`config.mk`:
```
export PLATFORM = asap7
export DESIGN_NAME = ff_bank_write_arbiter
export DESIGN_NICKNAME = d
export VERILOG_FILES = /design/src/rtl/ff_bank_write_arbiter.sv
export SDC_FILE = /design/constraint.sdc
export NUM_CORES = 1
export LEC_CHECK = 0
export ABC_AREA = 1
export BUFFER_PORTS_ARGS = -buffer_cell BUFx4_ASAP7_75t_R
export CAP_MARGIN = 25
export CELL_PAD_IN_SITES_DETAIL_PLACEMENT = 1
export CELL_PAD_IN_SITES_GLOBAL_PLACEMENT = 2
export CORE_ASPECT_RATIO = 0.8
export CORE_MARGIN = 1.2
export CORE_UTILIZATION = 32
export CORNER = BC
export CTS_CLUSTER_DIAMETER = 30
export CTS_CLUSTER_SIZE = 8
export DETAILED_ROUTE_END_ITERATION = 8
export GPL_TIMING_DRIVEN = 0
export MAX_ROUTING_LAYER = M5
export PLACE_DENSITY = 0.9
export SETUP_SLACK_MARGIN = 2.0
export SYNTH_ARGS = -nofsm -noshare
export SYNTH_HDL_FRONTEND = slang
export SYNTH_SLANG_ARGS = --single-unit
export TNS_END_PERCENT = 100
```
`constraint.sdc`:
```
# times in ps, capacitances in fF
create_clock -name clk -period 240 [get_ports clk]
set_input_delay 12 -clock clk [delete_from_list [all_inputs] [get_ports clk]]
set_output_delay 12 -clock clk [all_outputs]
set_load 1 [all_outputs]
```
`src/rtl/ff_bank_write_arbiter.sv`:
```
// Round-robin write arbiter sharing one falling-edge register bank between 4 requesters.
// Each accepted request is granted for one cycle, then written if req is still held.
module ff_bank_write_arbiter #(
  parameter int unsigned WIDTH = 8
) (
  input  logic               clk,
  input  logic               clear,
  input  logic [3:0]         req,
  input  logic [4*WIDTH-1:0] d_bus,
  output logic [3:0]         gnt,
  output logic               busy,
  output logic               done,
  output logic [WIDTH-1:0]   q,
  output logic [WIDTH-1:0]   qbar,
  output logic [1:0]         last_id
);

  localparam int unsigned N_REQ = 4;

  typedef enum logic {IDLE, GRANT} state_e;

  state_e             state_q, state_d;
  logic [3:0]         gnt_q, gnt_d;
  logic               busy_q, busy_d;
  logic               done_q, done_d;
  logic [WIDTH-1:0]   q_q, q_d;
  logic [WIDTH-1:0]   qbar_q, qbar_d;
  logic [1:0]         last_id_q, last_id_d;
  logic [1:0]         ptr_q, ptr_d;
  logic [1:0]         win_q, win_d;

  logic [WIDTH-1:0]   words [N_REQ];
  logic [1:0]         cand;
  logic [1:0]         pick;
  logic               found;

  always_comb begin
    for (int i = 0; i < N_REQ; i++) begin
      words[i] = d_bus[i*WIDTH +: WIDTH];
    end
  end

  // Search starts just after the last writer so it gets lowest priority next round.
  always_comb begin
    found = 1'b0;
    pick  = 2'd0;
    cand  = 2'd0;
    for (int k = 1; k <= N_REQ; k++) begin
      cand = 2'(ptr_q + 2'(k));
      if (!found && req[cand]) begin
        found = 1'b1;
        pick  = cand;
      end
    end
  end

  always_comb begin
    state_d   = state_q;
    gnt_d     = 4'd0;
    busy_d    = 1'b0;
    done_d    = 1'b0;
    q_d       = q_q;
    qbar_d    = qbar_q;
    last_id_d = last_id_q;
    ptr_d     = ptr_q;
    win_d     = win_q;
    unique case (state_q)
      IDLE: begin
        if (found) begin
          gnt_d   = 4'(1) << pick;
          busy_d  = 1'b1;
          win_d   = pick;
          state_d = GRANT;
        end
      end
      GRANT: begin
        // Dropped request is an abort: register and pointer stay as they were.
        if (req[win_q]) begin
          q_d       = words[win_q];
          qbar_d    = ~words[win_q];
          done_d    = 1'b1;
          last_id_d = win_q;
          ptr_d     = win_q;
        end
        state_d = IDLE;
      end
      default: state_d = IDLE;
    endcase
  end

  always_ff @(negedge clk) begin
    if (clear) begin
      state_q   <= IDLE;
      gnt_q     <= 4'd0;
      busy_q    <= 1'b0;
      done_q    <= 1'b0;
      q_q       <= '0;
      qbar_q    <= '1;
      last_id_q <= 2'd0;
      ptr_q     <= 2'd3;
      win_q     <= 2'd0;
    end else begin
      state_q   <= state_d;
      gnt_q     <= gnt_d;
      busy_q    <= busy_d;
      done_q    <= done_d;
      q_q       <= q_d;
      qbar_q    <= qbar_d;
      last_id_q <= last_id_d;
      ptr_q     <= ptr_d;
      win_q     <= win_d;
    end
  end

  assign gnt     = gnt_q;
  assign busy    = busy_q;
  assign done    = done_q;
  assign q       = q_q;
  assign qbar    = qbar_q;
  assign last_id = last_id_q;

endmodule

```
== Word level (Yosys, flattened, before mapping) ==
Cells that the tools add are included.

* Bits in registers: 29
* Output and inout port bits: 24

* Reduce and logical (&&, ||, !) cells: 11
* Add/subtract/negate cells: 3
* Multiplexer cells: 24
* Magnitude comparators: 6
* Bitwise operators: 4
* Shift operators: 1

{| class="wikitable"
|+ Operator list
! operator !! count
|-
| $bmux W8 S2 || 1
|-
| $mux W8 || 2
|-
| $lt A2 B3 Y1 const B || 5
|-
| $mux W1 || 11
|-
| $bmux W1 S2 || 5
|-
| $mux W2 || 4
|-
| $not A8 Y8 || 1
|-
| $add A2 B2 Y2 const B || 2
|-
| $reduce_and A2 Y1 || 2
|-
| $reduce_or A2 Y1 || 2
|-
| $shl A1 B2 Y4 const A || 1
|-
| $ge A3 B3 Y1 const B || 1
|-
| $logic_and A1 B1 Y1 || 3
|-
| $logic_not A1 Y1 || 3
|-
| $not A2 Y3 || 1
|-
| $reduce_or A3 Y1 || 1
|-
| $add A2 B1 Y2 const B || 1
|-
| $not A1 Y1 || 2
|-
| $pmux W1 S2 || 1
|}

== Logic depth before layout (Yosys ltp) ==
Gate-level depths: netlist of the first run.

* Word-level depth: 15
* Mapped depth: 10

==> qor.yml, run 1 <==
outcome: "finished with violations"
failed_checks: "setup timing"
synth_largest_type_area_fraction: 0.291
htree_levels: 1
placedCellCount: 373
synth_top_cells_by_area: "DFFLQNx1_ASAP7_75t_R (29%), NAND2x1_ASAP7_75t_R (10%), OAI21x1_ASAP7_75t_R (10%)"
critPathCaptureType: "primary output"
sequential_cell_fraction_of_total_power: 0.310
hpwl_um: 520
post-place-ws_ps: -46.4
cpMaxStageDelayCell: "DFFLQNx1_ASAP7_75t_R"
dr.pass1.iters: 2
cp_cell_sequence: "INVx1 > BUFx4f"
power.leakage_nw: 28.4
total_nets_final: 378
timing.final.hold_violations: 0
flow.area_growth_from_synthesis_pct: 43.5
worst_setup_hold_path_clk_slew_ps: 36
count_of_unique_library_cells_instantiated_by_yosys: 21
stdcell_count: 399
timing.hold.worst.start: "q[7]$_SDFFE_NP0P_"
maxSlewHeadroom: 0.772
critical-path-max-stage-delay_ps: 48
buffer_ports.inserted: 61
detailedRoute.firstIterationViolations: 38
drc_errors: 0
setup_viol_count_final: 10
ff2ff_setup_slack_ps: 15
synth_area_leader_cell: "DFFLQNx1_ASAP7_75t_R"
ir_drop_mv: 4.53
first_global_vias: 2250
grt_start_max_net_pins: 17
cts_inserted_buffers: 3
fin_total_pwr_mw: 0.761
cts_hold_buffers_added: 0
critPathKind: "reg -> out"
route.vias.total: 2147
switching_share: 0.399
crit_fanout: 2
first_pass_grt_wire_length_um: 1020
skew_ps: 5.79
fillCellCount: 611
yosys_register_bits: 28
core_area_um2: 84.4
grt.total_usage: 0.0731
avgSynthCellArea_um2: 0.111
antenna-diode-count: 0
totalWireLength_um: 614
clockBufferDepth: 2
p_sw_mw: 0.304
power_frac_clock: 0.099
avgViaCountPerCell: 5.38
io-pin-count: 62
critPathRequiredTime_ps: 228
maxSlewViolCount: 0
timing_worst_slew_pin_value_ps: 73.0
gp_congestion: 0.587
mappedNetlistArea_um2: 28.1
die_y_um: 10.8
setup.worst_path.start: "qbar[0]$_SDFFE_NP1P_"
postLayoutSetupSlackWorst_ps: -4.98
avgRoutedWirePerCell_um: 1.54
die_w_um: 12.9
cp.arrival_ps: 233
hp-class: "reg -> reg"
row_count: 30
worstSkewPairLatency_ps: 40
antenna_violating_nets_left: 0
die_area_um2: 139
power_report.internal_total_mw: 0.457
synth_sequential_area_ratio: 0.291
clock_tree_from_tritoncts: "done"
grt_setup_unrepaired: "true"
drive_above_1_share: 0.460
power_density_mw_per_mm2: 18900
mappedNetlistNets: 290
cp-start-kind: "flop"
final_core_utilization: 0.477
rr_startpoint: "ptr_q[0]$_SDFFE_NP1P_"
yosysWarnings: 1
overflow: 0
cts_num_sinks: 28
p_comb_frac: 0.590
drv.max_cap_violation_count: 0
clockRootBuffer: "BUFx2_ASAP7_75t_R"
post_syn_instances: 252
initial_utilization: 0.332
-- logic make-up (layout without fill, tap and decap cells) --
group | Yosys count | count (layout) | share of synthesized area
compound gates | 68 | 68 | 0.266
flops | 28 | 28 | 0.291
xor+xnor | 2 | 2 | 0.0114
buf+inv | 65 | 152 | 0.122
simple gates | 89 | 89 | 0.310
-- critical path: cells and delay by family (launching register included) --
kind / cells / cell delay (ps)
buffers and inverters: 2 / 24
DFF: 1 / 48
-- flip-flops by register name (all words and copies together) (netlist names) --
| signal | flops |
|---|---|
| win_q | 2 |
| done | 1 |
| qbar | 8 |
| last_id | 2 |
| state_q | 1 |
| ptr_q | 2 |
| gnt | 4 |
| q | 8 |
-- power groups by stage --
stage	Combinational, mW	Clock, mW	Sequential (mW)
after floorplan	0.316	0	0.240
after global placement	0.401	0	0.243
after detailed placement	0.405	0	0.243
after CTS	0.442	0.0765	0.236
after global routing	0.473	0.0806	0.238
final	0.449	0.0755	0.236
-- Yosys cell counts --
library cell / number
BUFx2_ASAP7_75t_R: 10
OAI21x1_ASAP7_75t_R: 24
NAND2x2_ASAP7_75t_R: 8
NOR2x2_ASAP7_75t_R: 1
AO21x1_ASAP7_75t_R: 13
NOR2x1_ASAP7_75t_R: 28
BUFx12f_ASAP7_75t_R: 1
OA21x2_ASAP7_75t_R: 14
XOR2x2_ASAP7_75t_R: 1
OR2x2_ASAP7_75t_R: 2
NAND3x1_ASAP7_75t_R: 5
XNOR2x2_ASAP7_75t_R: 1
INVx2_ASAP7_75t_R: 1
NAND2x1_ASAP7_75t_R: 33
INVx1_ASAP7_75t_R: 52
INVx5_ASAP7_75t_R: 1
AOI21x1_ASAP7_75t_R: 15
DFFLQNx1_ASAP7_75t_R: 28
AND2x2_ASAP7_75t_R: 11
AND4x1_ASAP7_75t_R: 1
AOI211x1_ASAP7_75t_R: 2
-- metrics by stage --
step	area (um^2)	TNS [ps]	hold slack, ps
floorplan	29.1	-44.3	40.7
global placement	37.0	-954	41.6
detailed placement	37.0	-993	42.0
CTS	39.6	-13.5	51.0
global route	40.3	-82.1	54.0
finish	40.3	-25.4	51.1
-- routing by layer --
| layer | vias up | routed length (um) | GRT usage |
|---|---|---|---|
| M4 | 25 | 38 | 0.0155 |
| M7 | - | 0 | - |
| M1 | 941 | - | - |
| M3 | 87 | 259 | 0.102 |
| M6 | 0 | 0 | - |
| M2 | 1094 | 291 | 0.137 |
| M5 | 0 | 25 | 0.0193 |
-- area by class of cell --
| class | count | area (um^2) | area share |
|---|---|---|---|
| clock inverters | 1 | 0.0729 | 0.00181 |
| inverters | 54 | 2.96 | 0.0735 |
| flip-flops and latches | 28 | 8.16 | 0.203 |
| plain buffers | 11 | 1.21 | 0.0301 |
| multi-input cells | 159 | 17.2 | 0.427 |
| clock buffers | 3 | 0.219 | 0.00543 |
| repair buffers | 83 | 8.70 | 0.216 |
| well taps | 60 | 1.75 | 0.0434 |
-- layout by cell type (no fill, tap or decap), drive strengths merged --
cell type	instances
DFFLQN	28
XOR2	1
AOI211	2
AND4	1
INV	55
OA21	14
NAND3	5
OR2	2
AOI21	15
AO21	13
XNOR2	1
AND2	11
NOR2	29
NAND2	41
BUF	97
OAI21	24
-- worst paths after layout --
check	depth (start not counted)	end
worst min-delay path	2	q[7]$_SDFFE_NP0P_
worst min register to register	2	q[7]$_SDFFE_NP0P_
worst max-delay path	2	qbar[0]
worst max register to register	8	gnt[1]$_SDFF_NP0_
-- repair_timing --
item / CTS / global route
resized for setup: 34 / 9
pin swaps: 14 / 4
setup buffers: 17 / 4
endpoints found under the setup margin: 30 / 32
cloned: 0 / 1
Note: power is estimated with default switching activity, not from simulation.
==> run 2: changes to the inputs <==
--- a/config.mk
+++ b/config.mk
@@ -5,21 +5,20 @@
 export SDC_FILE = /design/constraint.sdc
 export NUM_CORES = 1
 export LEC_CHECK = 0
-export ABC_AREA = 1
 export BUFFER_PORTS_ARGS = -buffer_cell BUFx4_ASAP7_75t_R
 export CAP_MARGIN = 25
 export CELL_PAD_IN_SITES_DETAIL_PLACEMENT = 1
 export CELL_PAD_IN_SITES_GLOBAL_PLACEMENT = 2
 export CORE_ASPECT_RATIO = 0.8
 export CORE_MARGIN = 1.2
-export CORE_UTILIZATION = 32
+export CORE_UTILIZATION = 30
 export CORNER = BC
 export CTS_CLUSTER_DIAMETER = 30
 export CTS_CLUSTER_SIZE = 8
 export DETAILED_ROUTE_END_ITERATION = 8
 export GPL_TIMING_DRIVEN = 0
 export MAX_ROUTING_LAYER = M5
-export PLACE_DENSITY = 0.9
+export PLACE_DENSITY = 0.89
 export SETUP_SLACK_MARGIN = 2.0
 export SYNTH_ARGS = -nofsm -noshare
 export SYNTH_HDL_FRONTEND = slang
==> qor.yml, run 2 <==
outcome: "finished with violations"  # unchanged
failed_checks: "setup timing"  # unchanged
ir_drop_mv: 3.73  # was 4.53 mV
die_w_um: 12.0  # was 12.9 um
mostFrequentLayoutCell: "INVx1_ASAP7_75t_R"  # unchanged
avgViaCountPerCell: 5.59  # was 5.38
timing_worst_slew_pin_value_ps: 40.9  # was 73.0 ps
dr.pass1.iters: 3  # was 2
die_y_um: 10.1  # was 10.8 um
cp-start-kind: "flop"  # unchanged
drv.max_cap_violation_count: 0  # unchanged
mappedNetlistNets: 233  # was 290
hpwl_um: 446  # was 520 um
critPathRequiredTime_ps: 228  # about the same
antenna_violating_nets_left: 0  # unchanged
route.vias.total: 1896  # was 2147
post_syn_instances: 195  # was 252
flow.area_growth_from_synthesis_pct: 49.5  # was 43.5%
antenna-diode-count: 0  # unchanged
hp-class: "reg -> reg"  # unchanged
first_pass_grt_wire_length_um: 873  # was 1020 um
synthTopCellsByCount: "INVx1_ASAP7_75t_R (47), NAND2x1_ASAP7_75t_R (31), DFFLQNx1_ASAP7_75t_R (28), AO21x1_ASAP7_75t_R (17), OA211x2_ASAP7_75t_R (17)"  # was INVx1_ASAP7_75t_R (52), NAND2x1_ASAP7_75t_R (33), DFFLQNx1_ASAP7_75t_R (28), NOR2x1_ASAP7_75t_R (28), OAI21x1_ASAP7_75t_R (24)
timing.setup.tns_ps: -5.37  # was -25.4 ps
grt_setup_unrepaired: "true"  # unchanged
totalWireLength_um: 561  # was 614 um
total_nets_final: 325  # was 378
placement.cell_area_um2: 30.2  # was 37.0 um^2
critPathKind: "reg -> out"  # unchanged
setup_viol_count_final: 4  # was 10
overflow: 0  # unchanged
detailedRoute.firstIterationViolations: 38  # unchanged
drc_errors: 0  # unchanged
power.leakage_nw: 23.7  # was 28.4 nW
grt.total_usage: 0.0731  # about the same
synth_area_leader_cell: "DFFLQNx1_ASAP7_75t_R"  # unchanged
synth_ff_type: "DFFLQNx1_ASAP7_75t_R"  # unchanged
cts_inserted_buffers: 3  # unchanged
final_core_utilization: 0.478  # was 0.477
stdcell_count: 339  # was 399
worst_setup_hold_path_clk_slew_ps: 27  # was 36 ps
critical-path-top-delay-family: "flip-flops"  # unchanged
m3_wirelength_um: 239  # was 259 um
yosys_register_bits: 28  # unchanged
clockBufferDepth: 2  # unchanged
cts_num_sinks: 28  # unchanged
io-pin-count: 62  # unchanged
placedCellCount: 309  # was 373
synthArstFlopShare: 0  # unchanged
post-place-ws_ps: -35.9  # was -46.4 ps
m4_wirelength_um: 47  # was 38 um
avgSynthCellArea_um2: 0.114  # was 0.111 um^2
power_density_mw_per_mm2: 13400  # was 18900 mW/mm^2
die_area_um2: 122  # was 139 um^2
wirelength_m2_um: 249  # was 291 um
yosys.cell_count.top_type: "INVx1_ASAP7_75t_R"  # unchanged
first_global_vias: 1883  # was 2250
worstSkewPairLatency_ps: 38  # was 40 ps
count_of_unique_library_cells_instantiated_by_yosys: 26  # was 21
maxSlewHeadroom: 0.872  # was 0.772
skew_ps: 3.87  # was 5.79 ps
row_count: 27  # was 30
maxSlewViolCount: 0  # unchanged
cp_cell_sequence: "INVx2 > BUFx6f"  # was INVx1 > BUFx4f
core_area_um2: 69.7  # was 84.4 um^2
crit_fanout: 2  # unchanged
worst-path-buf-inv: 2  # unchanged
mappedNetlistArea_um2: 22.3  # was 28.1 um^2
cpMaxStageDelayCell: "DFFLQNx1_ASAP7_75t_R"  # unchanged
postLayoutSetupSlackWorst_ps: -2.14  # was -4.98 ps
cp.arrival_ps: 230  # was 233 ps
synth_largest_type_area_fraction: 0.366  # was 0.291
gp_congestion: 0.557  # was 0.587
initial_utilization: 0.320  # was 0.332
synth_top_cells_by_area: "DFFLQNx1_ASAP7_75t_R (37%), NAND2x1_ASAP7_75t_R (12%), INVx1_ASAP7_75t_R (9.2%)"  # was DFFLQNx1_ASAP7_75t_R (29%), NAND2x1_ASAP7_75t_R (10%), OAI21x1_ASAP7_75t_R (10%)
clock_tree_from_tritoncts: "done"  # unchanged
grt_start_max_net_pins: 15  # was 17
avgRoutedWirePerCell_um: 1.65  # was 1.54 um
critical-path-max-stage-delay_ps: 49  # was 48 ps
critPathCaptureType: "primary output"  # unchanged
clockRootBuffer: "BUFx2_ASAP7_75t_R"  # unchanged
drive_above_1_share: 0.491  # was 0.460
synth_sequential_area_ratio: 0.366  # was 0.291
most-common-layout-cells: "INVx1_ASAP7_75t_R (43), BUFx4_ASAP7_75t_R (36), NAND2x1_ASAP7_75t_R (28), DFFLQNx1_ASAP7_75t_R (28), BUFx3_ASAP7_75t_R (26)"  # was INVx1_ASAP7_75t_R (45), BUFx4_ASAP7_75t_R (33), DFFLQNx1_ASAP7_75t_R (28), NAND2x1_ASAP7_75t_R (27), BUFx4f_ASAP7_75t_R (25)
timing.final.hold_violations: 0  # unchanged
finalInstanceArea_um2: 33.3  # was 40.3 um^2
htree_levels: 1  # unchanged
buffer_ports.inserted: 60  # was 61
cts_hold_buffers_added: 0  # unchanged
yosysWarnings: 1  # unchanged
run 2: logic make-up (layout without fill, tap and decap cells):
| logic type | after synthesis | count (layout) | share of synthesized area |
|---|---|---|---|
| buf+inv | 57 | 147 | 0.140 |
| simple gates | 56 | 56 | 0.226 |
| compound gates | 54 | 54 | 0.267 |
| flops | 28 | 28 | 0.366 |
run 2: worst paths after layout:
kind | slack, ps | cells past startpoint | endpoint | start
hold / removal | 51 | 2 | q[6]$_SDFFE_NP0P_ | q[6]$_SDFFE_NP0P_
setup reg to reg | 57 | 7 | qbar[3]$_SDFFE_NP1P_ | win_q[1]$_SDFFE_NP0P_
setup / recovery | -2 | 2 | busy | state_q$_SDFF_NP0_
hold reg to reg | 51 | 2 | q[6]$_SDFFE_NP0P_ | q[6]$_SDFFE_NP0P_
run 2: report_power, final:
part / leakage (nW) / internal (mW) / switching, mW
Clock: 0.130 / 0.0173 / 0.0497
Sequential: 4.22 / 0.195 / 0.00809
Combinational: 19.4 / 0.103 / 0.0721
Total: 23.7 / 0.315 / 0.130
run 2: layout make-up:
type	count	area, um^2
flip-flops and latches	28	8.16
multi-input cells	110	11.2
repair buffers	87	9.00
fillers	508	36.4
inverters	48	2.17
well taps	54	1.57
plain buffers	9	1.01
clock buffers	3	0.219
run 2: worst reg2reg max path: stages (launching register included):
cell,delay [ps]
DFFLQNx1_ASAP7_75t_R,46
BUFx6f_ASAP7_75t_R,17
INVx2_ASAP7_75t_R,12
AO21x2_ASAP7_75t_R,20
AOI22x1_ASAP7_75t_R,18
BUFx6f_ASAP7_75t_R,20
OR3x1_ASAP7_75t_R,25
AO21x1_ASAP7_75t_R,18
run 2: per-stage QoR:
| step | hold slack [ps] | total power [mW] |
|---|---|---|
| finish | 50.9 | 0.445 |
| global route | 53.6 | 0.460 |
| CTS | 50.9 | 0.437 |
| detailed placement | 42.0 | 0.359 |
| global placement | 41.7 | 0.358 |
| floorplan | 40.7 | 0.304 |
run 2: routing by layer:
layer  share of wire  up-vias  GRT usage
M1                 -      803          -
M2              0.44      979      0.130
M3              0.43       87      0.106
M4             0.084       27     0.0190
M5             0.045        0     0.0199
M6                 0        0          -
M7                 0        -          -
run 2: repair_timing:
| action | 4_1_cts | 5_1_grt |
|---|---|---|
| endpoints found under the setup margin | 19 | 32 |
| gates cloned | 0 | 1 |
| setup buffers | 18 | 8 |
| resized for setup | 22 | 10 |
| pin swaps | 0 | 1 |
==> run 3: changes to the inputs <==
--- a/config.mk
+++ b/config.mk
@@ -11,14 +11,14 @@
 export CELL_PAD_IN_SITES_GLOBAL_PLACEMENT = 2
 export CORE_ASPECT_RATIO = 0.8
 export CORE_MARGIN = 1.2
-export CORE_UTILIZATION = 30
+export CORE_UTILIZATION = 32
 export CORNER = BC
 export CTS_CLUSTER_DIAMETER = 30
 export CTS_CLUSTER_SIZE = 8
 export DETAILED_ROUTE_END_ITERATION = 8
 export GPL_TIMING_DRIVEN = 0
 export MAX_ROUTING_LAYER = M5
-export PLACE_DENSITY = 0.89
+export PLACE_DENSITY = 0.94
 export SETUP_SLACK_MARGIN = 2.0
 export SYNTH_ARGS = -nofsm -noshare
 export SYNTH_HDL_FRONTEND = slang
==> constraint.sdc (replaced) <==
# times in ps, capacitances in fF
create_clock -name clk -period 300 [get_ports clk]
set_input_delay 45 -clock clk [delete_from_list [all_inputs] [get_ports clk]]
set_output_delay 45 -clock clk [all_outputs]
set_load 10 [all_outputs]
==> qor.yml, run 3 (same netlist as run 2, synthesis figures left out) <==
power_density_mw_per_mm2: 11800  # was 13400 mW/mm^2
core_area_um2: 67.3  # was 69.7 um^2
critical-path-max-stage-delay_ps: 51  # was 49 ps
power_frac_clock: 0.147  # was 0.151
skew_ps: 4.66  # was 3.87 ps
maxSlewViolCount: 0  # unchanged
placement.cell_area_um2: 30.0  # was 30.2 um^2
ir_drop_mv: 3.76  # was 3.73 mV
fillCellCount: 495  # was 508
critPathCaptureType: "primary output"  # unchanged
critPathKind: "reg -> out"  # unchanged
timing.setup.tns_ps: -158  # was -5.37 ps
totalWireLength_um: 525  # was 561 um
total_nets_final: 322  # was 325
outcome: "finished with violations"  # unchanged
critPathRequiredTime_ps: 255  # was 228 ps
hpwl_um: 423  # was 446 um
timing.final.hold_violations: 0  # unchanged
clock_tree_from_tritoncts: "done"  # unchanged
setup_viol_count_final: 24  # was 4
maxSlewHeadroom: 0.867  # was 0.872
p_comb_frac: 0.439  # was 0.392
overflow: 0  # unchanged
route.vias.total: 1882  # was 1896
m4_wirelength_um: 56  # was 47 um
antenna-diode-count: 0  # unchanged
switching_share: 0.346  # was 0.292
worst_setup_hold_path_clk_slew_ps: 29  # was 27 ps
globalRoute.busiestLayer: "M2"  # unchanged
grt_setup_unrepaired: "true"  # unchanged
use_m3: 0.0956  # was 0.106
drv.max_cap_violation_count: 0  # unchanged
die_y_um: 9.86  # was 10.1 um
cpMaxStageDelayCell: "DFFLQNx1_ASAP7_75t_R"  # unchanged
p_sw_mw: 0.137  # was 0.130 mW
htree_levels: 1  # unchanged
io-pin-count: 62  # unchanged
gp_congestion: 0.558  # was 0.557
grt.total_usage: 0.0726  # was 0.0731
cts_num_sinks: 28  # unchanged
cts_inserted_buffers: 3  # unchanged
die_w_um: 11.7  # was 12.0 um
drive_above_1_share: 0.502  # was 0.491
wirelength_m2_um: 230  # was 249 um
hp-class: "reg -> reg"  # unchanged
first_pass_grt_wire_length_um: 845  # was 873 um
cp_cell_sequence: "INVx2 > BUFx6f"  # unchanged
timing_worst_slew_pin_value_ps: 42.5  # was 40.9 ps
drc_errors: 0  # unchanged
m3_wirelength_um: 210  # was 239 um
cp.arrival_ps: 267  # was 230 ps
die_area_um2: 116  # was 122 um^2
detailedRoute.firstIterationViolations: 20  # was 38
fin_total_pwr_mw: 0.396  # was 0.445 mW
avgRoutedWirePerCell_um: 1.56  # was 1.65 um
finalInstanceArea_um2: 33.6  # was 33.3 um^2
antenna_violating_nets_left: 0  # unchanged
flow.area_growth_from_synthesis_pct: 50.7  # was 49.5%
critical-path-top-delay-family: "flip-flops"  # unchanged
sequential_cell_fraction_of_total_power: 0.413  # was 0.457
grt_use_m2: 0.131  # was 0.130
grt_start_max_net_pins: 17  # was 15
ff2ff_setup_slack_ps: 113  # was 57 ps
worstSkewPairLatency_ps: 38  # about the same
clockRootBuffer: "BUFx2_ASAP7_75t_R"  # unchanged
failed_checks: "setup timing"  # unchanged
power.leakage_nw: 24.7  # was 23.7 nW
crit_fanout: 2  # unchanged
buffer_ports.inserted: 60  # unchanged
most-common-layout-cells: "INVx1_ASAP7_75t_R (36), BUFx4_ASAP7_75t_R (36), NAND2x1_ASAP7_75t_R (31), DFFLQNx1_ASAP7_75t_R (28), BUFx6f_ASAP7_75t_R (26)"  # was INVx1_ASAP7_75t_R (43), BUFx4_ASAP7_75t_R (36), NAND2x1_ASAP7_75t_R (28), DFFLQNx1_ASAP7_75t_R (28), BUFx3_ASAP7_75t_R (26)
dr.pass1.iters: 4  # was 3
clockBufferDepth: 2  # unchanged
row_count: 27  # unchanged
grt.m4_usage: 0.0250  # was 0.0190
power_report.internal_total_mw: 0.259  # was 0.315 mW
worst-path-buf-inv: 2  # unchanged
first_global_vias: 1830  # was 1883
cp-start-kind: "flop"  # unchanged
avgViaCountPerCell: 5.58  # was 5.59
initial_utilization: 0.331  # was 0.320
postLayoutSetupSlackWorst_ps: -12.1  # was -2.14 ps
-- run 3: cell types whose count changed in the layout (fill, tap and decap cells not counted) --
cell and change:
INVx2_ASAP7_75t_R +7, INVx1_ASAP7_75t_R -7, BUFx6f_ASAP7_75t_R +19, BUFx4f_ASAP7_75t_R -20, NAND2x1_ASAP7_75t_R +3, INVx3_ASAP7_75t_R +1, NAND2x2_ASAP7_75t_R -3, BUFx2_ASAP7_75t_R -1
BUFx3_ASAP7_75t_R -1
-- run 3: tightest hold or removal path: stages, from the launching register on --
cell and delay, ps:
DFFLQNx1_ASAP7_75t_R 43, BUFx3_ASAP7_75t_R 15, AOI21x1_ASAP7_75t_R 7
-- run 3: path summary, 6_finish.rpt --
kind	startpoint	to	depth (start not counted)
worst min register to register	q[7]$_SDFFE_NP0P_	q[7]$_SDFFE_NP0P_	2
worst max-delay path	state_q$_SDFF_NP0_	busy	2
worst min-delay path	q[7]$_SDFFE_NP0P_	q[7]$_SDFFE_NP0P_	2
worst max register to register	win_q[1]$_SDFFE_NP0P_	qbar[2]$_SDFFE_NP1P_	7
-- run 3: power groups by stage --
stage | logic (mW) | registers (mW) | clock network [mW]
6_report | 0.174 | 0.164 | 0.0583
5_1_grt | 0.181 | 0.164 | 0.0626
2_1_floorplan | 0.106 | 0.167 | 0
3_5_place_dp | 0.149 | 0.168 | 0
4_1_cts | 0.170 | 0.163 | 0.0595
3_3_place_gp | 0.148 | 0.168 | 0
-- run 3: per-layer routing --
| metal | share of wire | vias up |
|---|---|---|
| M1 | - | 798 |
| M2 | 0.44 | 952 |
| M3 | 0.40 | 106 |
| M4 | 0.11 | 26 |
| M5 | 0.053 | 0 |
| M6 | 0 | 0 |
| M7 | 0 | - |
-- run 3: area by class of cell --
class / count / area [um^2] / share of cell area
Clock inverter: 1 / 0.0729 / 0.00217
Sequential cell: 28 / 8.16 / 0.243
Inverter: 48 / 2.27 / 0.0677
Multi-Input combinational cell: 110 / 11.0 / 0.327
Tap cell: 54 / 1.57 / 0.0469
Timing Repair Buffer: 84 / 9.27 / 0.276
Clock buffer: 3 / 0.219 / 0.00651
Buffer: 9 / 1.01 / 0.0300
-- run 3: timing repair --
action | in CTS | in global routing
setup buffers | 17 | 6
pin swaps | 0 | 1
hold buffers | 0 | 0
gates cloned | 0 | 1
gates resized for setup | 56 | 3
endpoints found under the hold margin | 0 | 0
endpoints found under the setup margin | 24 | 37
-- run 3: metrics by stage --
step | worst slack, ps | hold WS (ps) | cells | utilization
detailed placement | -37.2 | 42.1 | 309 | 0.446
floorplan | -6.25 | 40.7 | 195 | -
global route | -16.1 | 53.7 | 337 | 0.499
finish | -12.1 | 51.0 | 337 | 0.499
CTS | -11.9 | 50.6 | 330 | 0.489
global placement | -37.3 | 41.6 | 309 | 0.446
